===== src/rtl/uart_word_bridge_pkg.sv =====
// Shared encodings for the UART word bridge: FSM state codes and the default word size.
package uart_word_bridge_pkg;

    localparam int WORD_BYTES_DEFAULT = 4;

    localparam logic [1:0] RX_IDLE = 2'd0;
    localparam logic [1:0] RX_POP  = 2'd1;
    localparam logic [1:0] RX_GAP  = 2'd2;

    localparam logic [1:0] TX_IDLE = 2'd0;
    localparam logic [1:0] TX_LOAD = 2'd1;
    localparam logic [1:0] TX_WAIT = 2'd2;

endpackage


===== src/rtl/uart_word_bridge_tx.sv =====
// TX half of the word bridge: latches a word and feeds it byte by byte (LSB first)
// to the UART transmitter, advancing only on a fresh rising edge of tx_done.
module uart_word_bridge_tx
    import uart_word_bridge_pkg::*;
#(
    parameter int WORD_BYTES = WORD_BYTES_DEFAULT
) (
    input  logic                    clk,
    input  logic                    rst_n,
    input  logic [8*WORD_BYTES-1:0] word_in,
    input  logic                    word_send,
    input  logic                    tx_done,
    output logic [7:0]              tx_data,
    output logic                    tx_start,
    output logic                    tx_busy
);

    localparam int IDX_W = (WORD_BYTES > 1) ? $clog2(WORD_BYTES) : 1;
    localparam logic [IDX_W-1:0] LAST_IDX = IDX_W'(WORD_BYTES - 1);

    logic [1:0]              r_state;
    logic [8*WORD_BYTES-1:0] r_word;
    logic [IDX_W-1:0]        r_idx;
    logic [7:0]              r_tx_data;
    logic                    r_done_q;
    logic                    w_done_rise;
    logic [IDX_W-1:0]        w_idx_next;

    // A level already high when TX_WAIT is entered has r_done_q set, so it never counts.
    assign w_done_rise = tx_done & ~r_done_q;
    assign w_idx_next  = r_idx + 1'b1;

    always_ff @(posedge clk or negedge rst_n) begin
        if (!rst_n) begin
            r_state   <= TX_IDLE;
            r_word    <= '0;
            r_idx     <= '0;
            r_tx_data <= '0;
            r_done_q  <= 1'b0;
        end else begin
            r_done_q <= tx_done;
            case (r_state)
                TX_IDLE: begin
                    if (word_send) begin
                        r_word    <= word_in;
                        r_idx     <= '0;
                        r_tx_data <= word_in[7:0];
                        r_state   <= TX_LOAD;
                    end
                end
                TX_LOAD: r_state <= TX_WAIT;
                TX_WAIT: begin
                    if (w_done_rise) begin
                        r_idx <= w_idx_next;
                        if (r_idx == LAST_IDX) begin
                            r_state <= TX_IDLE;
                        end else begin
                            r_tx_data <= r_word[8*w_idx_next +: 8];
                            r_state   <= TX_LOAD;
                        end
                    end
                end
                default: r_state <= TX_IDLE;
            endcase
        end
    end

    assign tx_data  = r_tx_data;
    assign tx_start = (r_state == TX_LOAD);
    assign tx_busy  = (r_state != TX_IDLE);

endmodule


===== src/rtl/uart_word_bridge.sv =====
// Bridges the UART byte FIFO/transmitter to 32-bit words: little-endian RX word assembly
// with a byte-gap timeout, and a TX path that serialises a word into four bytes.
module uart_word_bridge
    import uart_word_bridge_pkg::*;
#(
    parameter int WORD_BYTES     = WORD_BYTES_DEFAULT,
    parameter int TIMEOUT_CYCLES = 1000000,
    parameter int CNT_W          = 20
) (
    input  logic                    clk,
    input  logic                    reset,
    input  logic [7:0]              rx_data,
    input  logic                    rx_available,
    output logic                    rx_read,
    output logic [7:0]              tx_data,
    output logic                    tx_start,
    input  logic                    tx_done,
    output logic [8*WORD_BYTES-1:0] word_out,
    output logic                    word_valid,
    output logic                    rx_timeout_err,
    input  logic [8*WORD_BYTES-1:0] word_in,
    input  logic                    word_send,
    output logic                    tx_busy
);

    localparam int WORD_W = 8 * WORD_BYTES;
    localparam int IDX_W  = (WORD_BYTES > 1) ? $clog2(WORD_BYTES) : 1;
    localparam logic [IDX_W-1:0] LAST_IDX = IDX_W'(WORD_BYTES - 1);
    localparam logic [CNT_W-1:0] TMO_LAST = CNT_W'(TIMEOUT_CYCLES - 1);

    logic [1:0]        r_rx_state;
    logic [IDX_W-1:0]  r_byte_cnt;
    logic [WORD_W-1:0] r_shift;
    logic [WORD_W-1:0] r_word_out;
    logic [CNT_W-1:0]  r_tmo_cnt;
    logic              r_word_valid;
    logic              r_timeout_err;
    logic [WORD_W-1:0] w_full_word;
    logic              w_popping;

    assign w_popping = (r_rx_state == RX_POP);

    // Shift register with the byte being popped merged into its lane.
    always_comb begin
        w_full_word = r_shift;
        w_full_word[8*r_byte_cnt +: 8] = rx_data;
    end

    always_ff @(posedge clk or negedge reset) begin
        if (!reset) begin
            r_rx_state    <= RX_IDLE;
            r_byte_cnt    <= '0;
            r_shift       <= '0;
            r_word_out    <= '0;
            r_tmo_cnt     <= '0;
            r_word_valid  <= 1'b0;
            r_timeout_err <= 1'b0;
        end else begin
            r_word_valid  <= 1'b0;
            r_timeout_err <= 1'b0;
            case (r_rx_state)
                RX_IDLE: if (rx_available) r_rx_state <= RX_POP;
                RX_POP: begin
                    r_shift    <= w_full_word;
                    r_rx_state <= RX_GAP;
                    if (r_byte_cnt == LAST_IDX) begin
                        r_byte_cnt   <= '0;
                        r_word_out   <= w_full_word;
                        r_word_valid <= 1'b1;
                    end else begin
                        r_byte_cnt <= r_byte_cnt + 1'b1;
                    end
                end
                // The empty flag has settled by the end of the gap cycle, so a waiting
                // byte is popped straight away, giving one pop every two cycles.
                RX_GAP: r_rx_state <= rx_available ? RX_POP : RX_IDLE;
                default: r_rx_state <= RX_IDLE;
            endcase

            if (w_popping || (r_byte_cnt == '0)) begin
                r_tmo_cnt <= '0;
            end else if (!rx_available) begin
                if (r_tmo_cnt == TMO_LAST) begin
                    r_tmo_cnt     <= '0;
                    r_byte_cnt    <= '0;
                    r_timeout_err <= 1'b1;
                end else begin
                    r_tmo_cnt <= r_tmo_cnt + 1'b1;
                end
            end
        end
    end

    assign rx_read        = w_popping;
    assign word_out       = r_word_out;
    assign word_valid     = r_word_valid;
    assign rx_timeout_err = r_timeout_err;

    uart_word_bridge_tx #(
        .WORD_BYTES(WORD_BYTES)
    ) u_tx (
        .clk      (clk),
        .rst_n    (reset),
        .word_in  (word_in),
        .word_send(word_send),
        .tx_done  (tx_done),
        .tx_data  (tx_data),
        .tx_start (tx_start),
        .tx_busy  (tx_busy)
    );

endmodule


===== config.mk =====
export PLATFORM = asap7
export DESIGN_NAME = uart_word_bridge
export DESIGN_NICKNAME = d
export VERILOG_FILES = /design/src/rtl/uart_word_bridge_pkg.sv /design/src/rtl/uart_word_bridge_tx.sv /design/src/rtl/uart_word_bridge.sv
export SDC_FILE = /design/constraint.sdc
export NUM_CORES = 1
export LEC_CHECK = 0
export ABC_CLOCK_PERIOD_IN_PS = 830
export BUFFER_PORTS_ARGS = -buffer_cell BUFx3_ASAP7_75t_R
export CORE_MARGIN = 0.75
export CORE_UTILIZATION = 35
export CORNER = WC
export CTS_BUF_LIST = BUFx16f_ASAP7_75t_R
export CTS_CLUSTER_DIAMETER = 8
export DETAILED_ROUTE_END_ITERATION = 7
export PLACE_DENSITY = 0.56
export SLEW_MARGIN = 30
export SYNTH_ARGS = -nofsm -noshare
export SYNTH_HDL_FRONTEND = slang
export SYNTH_SLANG_ARGS = --single-unit

===== constraint.sdc =====
# times in ps, capacitances in fF
create_clock -name clk -period 830 [get_ports clk]
set_clock_uncertainty 15 [all_clocks]
set_input_delay 83 -clock clk [delete_from_list [all_inputs] [get_ports clk]]
set_output_delay 83 -clock clk [all_outputs]
set_load 1 [all_outputs]

# [Word level (Yosys, flattened, before mapping)]
# Cells that the tools add are included.
# Widths: inputs -> output; s select.
[totals] out_inout_bits=45 reg_bits=135
[op_classes] n_eq_ne=12 n_bitwise=2 mux=28 n_shift=3 n_reduce_logical=11 n_addsub=4
[ops] operator="$mux 20" n=3
[ops] operator="$neg 5->34" n=1
[ops] operator="$shift 8x34->32 const A" n=1
[ops] operator="$shiftx 8x34->32" n=1
[ops] operator="$bwmux 32" n=1
[ops] operator="$shiftx 32x6->8" n=1
[ops] operator="$mux 8" n=3
[ops] operator="$add 20x1->20 const B" n=1
[ops] operator="$eq 20x20->1 const B" n=1
[ops] operator="$mux 2" n=10
[ops] operator="$pmux 8 s2" n=1
[ops] operator="$pmux 2 s3" n=2
[ops] operator="$eq 2x2->1 const B" n=4
[ops] operator="$mux 1" n=7
[ops] operator="$logic_not 2->1" n=3
[ops] operator="$ne 2x2->1 const B" n=3
[ops] operator="$reduce_and 2->1" n=3
[ops] operator="$add 2x1->2 const B" n=2
[ops] operator="$eq 2x1->1 const B" n=2
[ops] operator="$ne 2x1->1 const B" n=2
[ops] operator="$pmux 2 s2" n=1
[ops] operator="$reduce_and 4->1" n=1
[ops] operator="$reduce_bool 2->1" n=2
[ops] operator="$reduce_and 3->1" n=1
[ops] operator="3 further kinds" n=3

# [Logic depth before layout (Yosys ltp)]
# Gate-level depths: netlist (run 1).
[depth] ltp_word=6 depth_mapped=8 mapped_depth_nobuf=5

# [Modules after synthesis]
# A second synthesis (run 1) with hierarchy kept.
[hier_totals] cells_unflattened=569 area_unflattened_um2=87.772
[modules_own_cells] module="uart_word_bridge" area_each_um2=53.873 cells_each=343 instances=1 seq_area_each_um2=31.085
[modules_own_cells] module="uart_word_bridge_tx" area_each_um2=33.898 cells_each=226 instances=1 seq_area_each_um2=17.059

# [Least setup slack after synthesis (run 1)]
# OpenSTA, ideal clock, no wires.
[synth_timing] kind="reg-to-reg" startpoint="register r_tmo_cnt[0]" endpoint="register r_tmo_cnt[13]" period_less_slack_ps=480.2 path_buffers=1 t_required_ps=781.7 t_arrival_ps=431.9 slack_ps=349.8 stages_incl_launch_ff=7 cell_sequence="DFFASRHQNx1 OR5x1 BUFx3 OR4x1 OR3x1 XOR2x2 AND2x4"
[synth_between] elab_chain_len=4 word_cells_on_any_way=5
[synth_rtl] element="start: declaration" line_no="uart_word_bridge.sv:35" text="logic [CNT_W-1:0] r_tmo_cnt;"
[synth_rtl] element="start signal: assignment" line_no="uart_word_bridge.sv:88" text="r_tmo_cnt <= r_tmo_cnt + 1'b1;"
[synth_rtl] element="$add 20x1->20 or $eq 20x20->1 (tied branches)" line_no="uart_word_bridge.sv:88, uart_word_bridge.sv:83"
[synth_rtl] element="$mux 20 (*)" line_no="uart_word_bridge.sv:83" text="if (r_tmo_cnt == TMO_LAST) begin"
[synth_rtl] element="$mux 20 (*)" line_no="uart_word_bridge.sv:82" text="end else if (!rx_available) begin"
[synth_rtl] element="$mux 20 (*)" line_no="uart_word_bridge.sv:80" text="if (w_popping || (r_byte_cnt == '0)) begin"
# Mark *: on every way between the ends. The rest lies on a longest branch, timed or not. The select of a mux whose other input is x is not followed.
# A chain may end at the register's enable or synchronous reset.

# [Final worst setup path (run 1)]
[layout_timing] startpoint="register u_tx.r_idx[1]" endpoint="register u_tx.r_tx_data[0], in the netlist u_tx.tx_data[0]"
[layout_between] elab_chain_len=5 word_cells_on_any_way=8
[layout_rtl] element="start: declaration" line_no="uart_word_bridge_tx.sv:23" text="logic [IDX_W-1:0] r_idx;"
[layout_rtl] element="start signal: assignment" line_no="uart_word_bridge_tx.sv:54" text="r_idx <= w_idx_next;"
[layout_rtl] element="$add 2x1->2" line_no="uart_word_bridge_tx.sv:31" text="assign w_idx_next = r_idx + 1'b1;"
[layout_rtl] element="$shiftx 32x6->8" line_no="uart_word_bridge_tx.sv:58" text="r_tx_data <= r_word[8*w_idx_next +: 8];"
[layout_rtl] element="$mux 8" line_no="uart_word_bridge_tx.sv:55" text="if (r_idx == LAST_IDX) begin"
[layout_rtl] element="$mux 8" line_no="uart_word_bridge_tx.sv:53" text="if (w_done_rise) begin"
[layout_rtl] element="$pmux 8 s2" line_no="uart_word_bridge_tx.sv:42" text="case (r_state)"
[layout_rtl] element="end signal: assignment" line_no="uart_word_bridge_tx.sv:47" text="r_tx_data <= word_in[7:0];"
[layout_rtl] element="end signal: assignment" line_no="uart_word_bridge_tx.sv:58"
[layout_rtl] element="end: declaration" line_no="uart_word_bridge_tx.sv:24" text="logic [7:0] r_tx_data;"
# Parallel ways exist; a longest one is shown, timed or not. The select of a mux whose other input is x is not followed.

==> out/qor.csv, run 1 <==
metric,value,unit
status,completed,
period_share,0.613,
routedWlPerCell,1.87,um
grt_start_max_net_pins,66,
final_cell_count_no_fill,898,
cts_buffer_depth,2,
synth_comb_area_leader,simple AND/OR/NAND/NOR gates,
synthArstFlopShare,1.00,
r2r.worst_path.cells,5,
finalSetupTns,0,ps
hold_violations,0,
period_needed,508,ps
clock_latency,83,ps
fin_area,110,um2
dp.final_hpwl,1.20,mm
root_buffer,BUFx16f,
dieWidth,17.2,um
crit_fanout,17,
dpl.cell_count,864,
final.setup.worst_slack,322,ps
totalPowerFinal,685,uW
final_net_count,814,
drc_errors,0,
htreeDepth,4,
reg2reg_to,u_tx.tx_data[0],
n_antenna_cell,0,
crit_start,u_tx.r_idx[1],
arrival,540,ps
synth.area.top_cells,"DFFASRHQNx1 (56%), NAND2x1 (6.1%), AO21x1 (5.9%)",
crit_path_start_kind,flop,
synth_compound_area_frac,0.174,
cts_tree,built,
synth_top_area_frac,0.556,
synth_common_cells,"DFFASRHQNx1 (127), NAND2x1 (60), AO21x1 (58), NOR2x1 (58), INVx1 (55)",
use_m2,0.168,
rsz0062_at_grt,false,
ys_warn_count,1,
drive_above_1_share,0.292,
die_h,17.2,um
r2r_start,u_tx.r_idx[1],
synthesis.area,86.6,um2
dr.pass1.iters,4,
max_freq,1.97,GHz
p_per_area,6240,nW/um2
routabilityCongestion,0.548,
grt_pass1_vias,5438,
synth-xor-area-share,0.0111,
cts_resized,0,
peakVddDrop,0.00254,V
drtIter0Drc,111,
num_vias,5657,
drv_cap,0,
fillers,1175,
syn_to_final_growth,26.7,%
synth.most_common_cell,DFFASRHQNx1,
synth.distinct_cells,35,
ys_ff_latch,127,
grt_use_m4,0.0248,
min-delay-start,tx_done,
seq_area_frac_synth,0.556,
die-area,297,um2
m3_usage,0.139,
m2_length,704,um
ios,90,
setup.worst_path.class,flop to flop,
final_util,0.446,
core_area,246,um2
synthFlopType,DFFASRHQNx1,
top_usage_layer,M2,
grt_usage,0.0713,
required,861,ps
pre_cts_slack,326,ps
path_clk_slew,16,ps
synth_top_cell_by_area,DFFASRHQNx1,
slew_headroom,0.349,
r2r_setup_slack,322,ps
min-delay-path-class,input port to flop,
start_util,0.352,
synth_adder_area_share,0,
crit_end,u_tx.tx_data[0],
vias_per_cell,6.30,
io_buffers,89,
synthCells,559,
grt_overflow,0,
ant_nets,0,
yosys.area_share.simple,0.200,
p_leak,1020,nW
hold_slack,14.4,ps
syn_avg_cell_area,0.155,um2
clkSinkCount,127,
endpoint_kind,flop,
wl,1.68,mm
drv_slew,0,
fp-row-count,58,
grt_pass1_wl,2.74,mm
place_area,102,um2
dr_wl_m3,824,um
cts_buffers,17,
finalSetupViolations,0,
m4_length,101,um
worst_pin_slew,208,ps
[kinds of logic after synthesis]
kind of cell,Yosys count
AO/OA/AOI/OAI,144
XOR/XNOR,6
buffers and inverters,90
AND/OR/NAND/NOR,191
other,1
flip-flops,127
[critical path, cell delays in order (launching register included)]
cell	delay (ps)
DFFASRHQNx1	141
INVx1	103
AOI211x1	60
OA21x2	92
NOR2x1	27
AO21x1	29
[layer usage]
layer,up-vias,share of wire
M4,69,0.060
M5,0,0.029
M6,0,0
M1,2125,-
M7,-,0
M3,245,0.49
M2,3218,0.42
[sequential cells by signal, indices dropped and copies added, names as in the netlist]
name,cells
r_shift,24
u_tx.r_state,2
r_tmo_cnt,20
r_byte_cnt,2
u_tx.r_idx,2
r_rx_state,2
rx_timeout_err,1
word_out,32
word_valid,1
u_tx.r_word,32
u_tx.r_done_q,1
u_tx.tx_data,8
[layout by cell type (no fill, tap or decap), types with 5 or more instances in the layout]
cell	count
OR3x1	14
BUFx16f	18
BUFx3	91
DFFASRHQNx1	127
AO21x1	58
AND3x1	12
AND2x2	20
NAND2x1	60
OA21x2	43
OAI21x1	23
NOR2x1	58
TIEHIx1	127
INVx1	55
OR2x2	7
OR4x1	5
[how the worst min path moves through the flow]
| stage | cells after the start | slack (ps) | to |
|---|---|---|---|
| final | 2 | 14 | u_tx.r_done_q |
| after global routing | 2 | 10 | u_tx.r_done_q |
| after CTS | 2 | 12 | u_tx.r_done_q |
| after detailed placement | 1 | 68 | word_out[29] |
| after global placement | 1 | 67 | word_out[31] |
| after floorplan | 0 | 40 | r_byte_cnt[0] |
[power breakdown]
group          total (mW)  internal, mW  switching (mW)
combinational       0.232         0.129           0.102
clock               0.190         0.117          0.0725
sequential          0.264         0.219          0.0441
total               0.685         0.465           0.219
[area by class of cell]
type	count	area, um2	share of cell area
tap	116	3.38	0.0308
clock inverter	15	2.19	0.0199
multi-input combinational	341	33.4	0.304
inverter	55	2.41	0.0219
clock buffer	17	5.45	0.0497
sequential	127	48.1	0.439
tie	127	5.55	0.0506
timing repair buffer	100	9.27	0.0845
[what timing repair did]
action	4_1_cts	5_1_grt
setup buffers	0	0
hold buffers	2	0
hold endpoints to repair	23	0
Note: power is estimated with default switching activity, not from simulation.
==> run 2: changes to the inputs <==
- ABC_CLOCK_PERIOD_IN_PS: 830 -> 497
- clock period: 830 -> 497 ps (I/O delays scaled with it)
==> run 2 against run 1 <==
  * Clock power grew 68%
  * Sequential power grew 64%
  * Combinational power grew 72%
  * Wire length grew 3.0%
  * Worst hold slack lost 4.7 ps
  * Register-to-register slack lost 290 ps
  * Largest power group unchanged
==> out/qor.csv, run 2 (synthesis gave the netlist of run 1 again) <==
metric,value,unit,change
fp-row-count,58,,unchanged
r2r_setup_slack,27,ps,-295 ps
cts_tree,built,,
required,550,ps,-312 ps
core_area,246,um2,unchanged
place_area,102,um2,+0.30%
htreeDepth,4,,unchanged
period_share,0.946,,+0.334
drive_above_1_share,0.336,,+0.0442
num_vias,5912,,+4.5%
drtIter0Drc,131,,+18%
slew_headroom,0.424,,+0.0750
pre_cts_slack,39.8,ps,-286 ps
rsz0062_at_grt,false,,
vias_per_cell,6.22,,-1.2%
period_needed,470,ps,-38.1 ps
postCtsSetupBuffers,0,,unchanged
endpoint_kind,flop,,
grt_pass1_vias,5651,,+3.9%
crit_end,r_tmo_cnt[19],,
grt_overflow,0,,unchanged
clkSinkCount,127,,unchanged
routedWlPerCell,1.82,um,-2.7%
grt_pass1_wl,2.84,mm,+3.5%
grt_use_m4,0.0199,,-0.00485
drv_cap,0,,unchanged
min-delay-path-class,input port to async pin,,
die_h,17.2,um,unchanged
crit_start,r_tmo_cnt[1],,
m3_usage,0.146,,+0.00755
ant_nets,0,,unchanged
totalPowerFinal,1.15,mW,+68%
reg2reg_to,r_tmo_cnt[19],,
n_antenna_cell,0,,unchanged
wl,1.73,mm,+3.0%
cts_buffer_depth,2,,unchanged
dp.final_hpwl,1.19,mm,-0.88%
peakVddDrop,0.00411,V,+62%
path_clk_slew,19,ps,+3 ps
worst_pin_slew,184,ps,-24.0 ps
ios,90,,unchanged
root_buffer,BUFx16f,,
io_buffers,89,,unchanged
dr.pass1.iters,2,,-2
status,completed,,
die-area,297,um2,unchanged
crit_path_start_kind,flop,,
grt_usage,0.0735,,+0.00225
routabilityCongestion,0.535,,-2.3%
hold_violations,0,,unchanged
clock_latency,85,ps,+2 ps
grt_start_max_net_pins,61,,-7.6%
r2r.worst_path.cells,5,,unchanged
finalSetupViolations,0,,unchanged
syn_to_final_growth,29.9,%,
p_per_area,10200,nW/um2,+64%
crit_fanout,7,,-10
finalSetupTns,0,ps,unchanged
use_m2,0.174,,+0.00621
drc_errors,0,,unchanged
final.setup.worst_slack,26.7,ps,-295 ps
dieWidth,17.2,um,unchanged
layout_common_cells,"DFFASRHQNx1 (127), TIEHIx1 (127), BUFx3 (88)",,
arrival,523,ps,-17 ps
fin_area,113,um2,+2.5%
final_net_count,866,,+6.4%
top_usage_layer,M2,,
r2r_start,r_tmo_cnt[1],,
setup.worst_path.class,flop to flop,,
max_freq,2.13,GHz,+8.1%
start_util,0.352,,unchanged
drv_slew,0,,unchanged
p_leak,1070,nW,+4.3%
cts_buffers,17,,unchanged
hold_slack,9.71,ps,-4.69 ps
run 2: cell count changes in the layout (fill, tap and decap cells not counted), moves of 2 or more:
cell and delta:
BUFx6f +2, INVx4 +3, BUFx2 +57, INVx6 +3, CKINVDCx5p33 -3, BUFx3 -3
run 2: per-layer routing:
layer | routed length [um] | vias to the layer above
M6 | 0 | 0
M7 | 0 | -
M4 | 110 | 69
M5 | 46 | 0
M1 | - | 2229
M2 | 702 | 3340
M3 | 869 | 274
run 2: worst min path at each step:
stage                startpoint               to  slack (ps)  depth (start not counted)
floorplan                 reset    r_byte_cnt[0]           6                          0
finish                    reset     word_out[25]          10                          2
detailed placement      tx_done    u_tx.r_done_q          42                          1
CTS                     tx_done    u_tx.r_done_q           6                          3
global placement        tx_done    u_tx.r_done_q          41                          1
global route        word_in[18]  u_tx.r_word[18]           6                          3
run 2: power breakdown:
group / switching (mW) / internal [mW] / leakage (nW)
Clock: 0.123 / 0.196 / 143
Sequential: 0.0682 / 0.366 / 296
Combinational: 0.179 / 0.219 / 628
Total: 0.370 / 0.780 / 1070
run 2: critical path, stage by stage, from the launching register on:
cell and delay [ps]:
DFFASRHQNx1 110, OR4x1 64, OR3x1 78, OR3x1 78, OR5x1 77, AND3x2 29
run 2: what timing repair did:
action,CTS,global route
endpoints found under the setup margin,0,0
resized for setup,0,0
endpoints found under the hold margin,125,0
hold buffers,44,0
run 2: final cells by class:
type / count / area, um2
Clock inverter: 15 / 1.60
Multi-Input combinational cell: 341 / 33.4
Sequential cell: 127 / 48.1
Fill cell: 1204 / 134
Inverter: 55 / 2.41
Tap cell: 116 / 3.38
Timing Repair Buffer: 152 / 12.6
Tie cell: 127 / 5.55
Clock buffer: 17 / 5.45
run 2: through the flow:
step | util | instances
3_3_place_gp | 0.416 | 874
2_1_floorplan | - | 685
6_report | 0.457 | 950
4_1_cts | 0.457 | 950
5_1_grt | 0.457 | 950
3_5_place_dp | 0.416 | 874
==> run 3: changes to the inputs <==
- CTS_BUF_LIST: BUFx16f_ASAP7_75t_R -> BUFx4_ASAP7_75t_R BUFx8_ASAP7_75t_R
==> run 3 against run 2 <==
  * Maximum frequency increased by 1.3%
  * Cell count grew 7.5%
  * Design area up 2.5%
  * Global-route usage up 0.22 points
  * First-iteration DRC count decreased by 15%
  * Non-clock buffer count up 71
  * Die area stayed put
  * Highest routed layer unchanged
==> out/qor.csv, run 3 (synthesis gave the netlist of run 1 again) <==
metric,value,unit,change
status,completed,,
arrival,549,ps,+26 ps
finalSetupTns,0,ps,unchanged
vias_per_cell,6.13,,-1.5%
fp-row-count,58,,unchanged
multi_input_area,33.4,um2,unchanged
top_usage_layer,M2,,
ant_nets,0,,unchanged
finalSetupViolations,0,,unchanged
pwr-share-seq,0.406,,+0.029
start_util,0.352,,unchanged
reg2reg_to,r_tmo_cnt[17],,
use_m2,0.180,,+0.00616
grt_start_max_net_pins,59,,-3.3%
max_freq,2.15,GHz,+1.3%
io_buffers,89,,unchanged
fillers,1248,,+3.7%
p_leak,1080,nW,+0.80%
setup.worst_path.class,flop to flop,,
die-area,297,um2,unchanged
grt_pass1_wl,2.94,mm,+3.7%
drtIter0Drc,111,,-15%
drv_slew,0,,unchanged
hold_violations,0,,unchanged
crit_fanout,7,,unchanged
clock_latency,113,ps,+28 ps
crit_end,r_tmo_cnt[17],,
routabilityCongestion,0.535,,unchanged
htreeDepth,4,,unchanged
hold_buffers,105,,+140%
core_area,246,um2,unchanged
final_common_cell,BUFx2,,
routedWlPerCell,1.75,um,-3.8%
final_net_count,937,,+8.2%
drc_errors,0,,unchanged
p_per_area,9240,nW/um2,-9.7%
endpoint_kind,flop,,
regArea,48.1,um2,unchanged
period_share,0.934,,-0.0122
rsz0062_at_grt,false,,
dr.pass1.iters,3,,+1
swShare,0.336,,+0.0148
min-delay-start,word_in[30],,
wl,1.79,mm,+3.4%
drv_cap,0,,unchanged
dp.final_hpwl,1.19,mm,unchanged
root_buffer,BUFx4,,
postCtsSetupBuffers,0,,unchanged
grt_overflow,0,,unchanged
syn_to_final_growth,33.2,%,
min-delay-path-class,input port to flop,,
crit_path_start_kind,flop,,
pwr-share-clk,0.198,,-0.079
m3_usage,0.152,,+0.00604
num_vias,6259,,+5.9%
cts_buffer_depth,2,,unchanged
r2r_start,r_tmo_cnt[1],,
cts_buffers,17,,unchanged
worst_pin_slew,157,ps,-27.5 ps
grt_usage,0.0757,,+0.00217
dpl.cell_count,874,,unchanged
share_comb_of_total_power,0.396,,+0.050
drive_above_1_share,0.388,,+0.0521
die_h,17.2,um,unchanged
cts_tree,built,,
peakVddDrop,0.00354,V,-14%
slew_headroom,0.510,,+0.0858
r2r.worst_path.cells,6,,+1
path_clk_slew,25,ps,+6 ps
n_antenna_cell,0,,unchanged
final_cell_count_no_fill,1021,,+7.5%
period_needed,464,ps,-6.05 ps
grt_pass1_vias,5935,,+5.0%
dieWidth,17.2,um,unchanged
ios,90,,unchanged
crit_start,r_tmo_cnt[1],,
clkSinkCount,127,,unchanged
p_int,707,uW,-9.5%
grt_use_m4,0.0205,,+0.000525
p_sw,358,uW,-3.2%
required,582,ps,+32 ps
r2r_setup_slack,33,ps,+6 ps
layout_common_cells,"BUFx2 (129), DFFASRHQNx1 (127), TIEHIx1 (127)",,
## run 3: changes by cell type in the layout (fill, tap and decap cells not counted), sizes merged
| cell | delta |
|---|---|
| BUF | +72 |
| INV | -1 |
## run 3: layout make-up
class,count,area share
Sequential cell,127,0.417
Inverter,55,0.0208
Clock buffer,18,0.0267
Multi-Input combinational cell,341,0.289
Timing Repair Buffer,223,0.155
Tap cell,116,0.0293
Tie cell,127,0.0481
Clock inverter,14,0.0134
## run 3: per-layer routing
metal / vias up / wire length (um)
M1: 2371 / -
M2: 3521 / 720
M3: 301 / 898
M4: 66 / 123
M5: 0 / 45
M6: 0 / 0
M7: - / 0
## run 3: per-stage QoR
stage | setup slack (ps) | utilization | hold slack, ps | power (mW) | cell area [um2]
floorplan | 16.8 | - | 6.45 | 0.729 | 92.2
finish | 32.8 | 0.469 | 9.64 | 1.07 | 115
CTS | 32.6 | 0.466 | 0.708 | 1.07 | 115
global placement | 44.5 | 0.416 | 41.3 | 0.829 | 102
global route | 20.8 | 0.469 | 0.159 | 1.11 | 115
detailed placement | 39.8 | 0.416 | 42.1 | 0.832 | 102
## run 3: how the worst min path moves through the flow
stage                            endpoint  slack [ps]  cells after the start
after floorplan             r_byte_cnt[0]           6                      0
final                     u_tx.r_word[30]          10                      4
after global routing       u_tx.r_word[7]         0.2                      4
after CTS                 u_tx.r_word[21]         0.7                      4
after global placement      u_tx.r_done_q          41                      1
after detailed placement    u_tx.r_done_q          42                      1
## run 3: power by group through the flow
stage               logic [mW]  clock network (mW)  registers (mW)
CTS                      0.423               0.215           0.434
detailed placement       0.394                   0           0.438
finish                   0.422               0.211           0.433
floorplan                0.304                   0           0.425
global placement         0.392                   0           0.437
global route             0.448               0.223           0.440
## run 3: critical path: stages, from the launching register on
cell and delay (ps):
DFFASRHQNx1 113, OR5x1 84, BUFx2 47, NOR3x1 23
AND4x2 58, NOR2x1 40, OA211x2 71
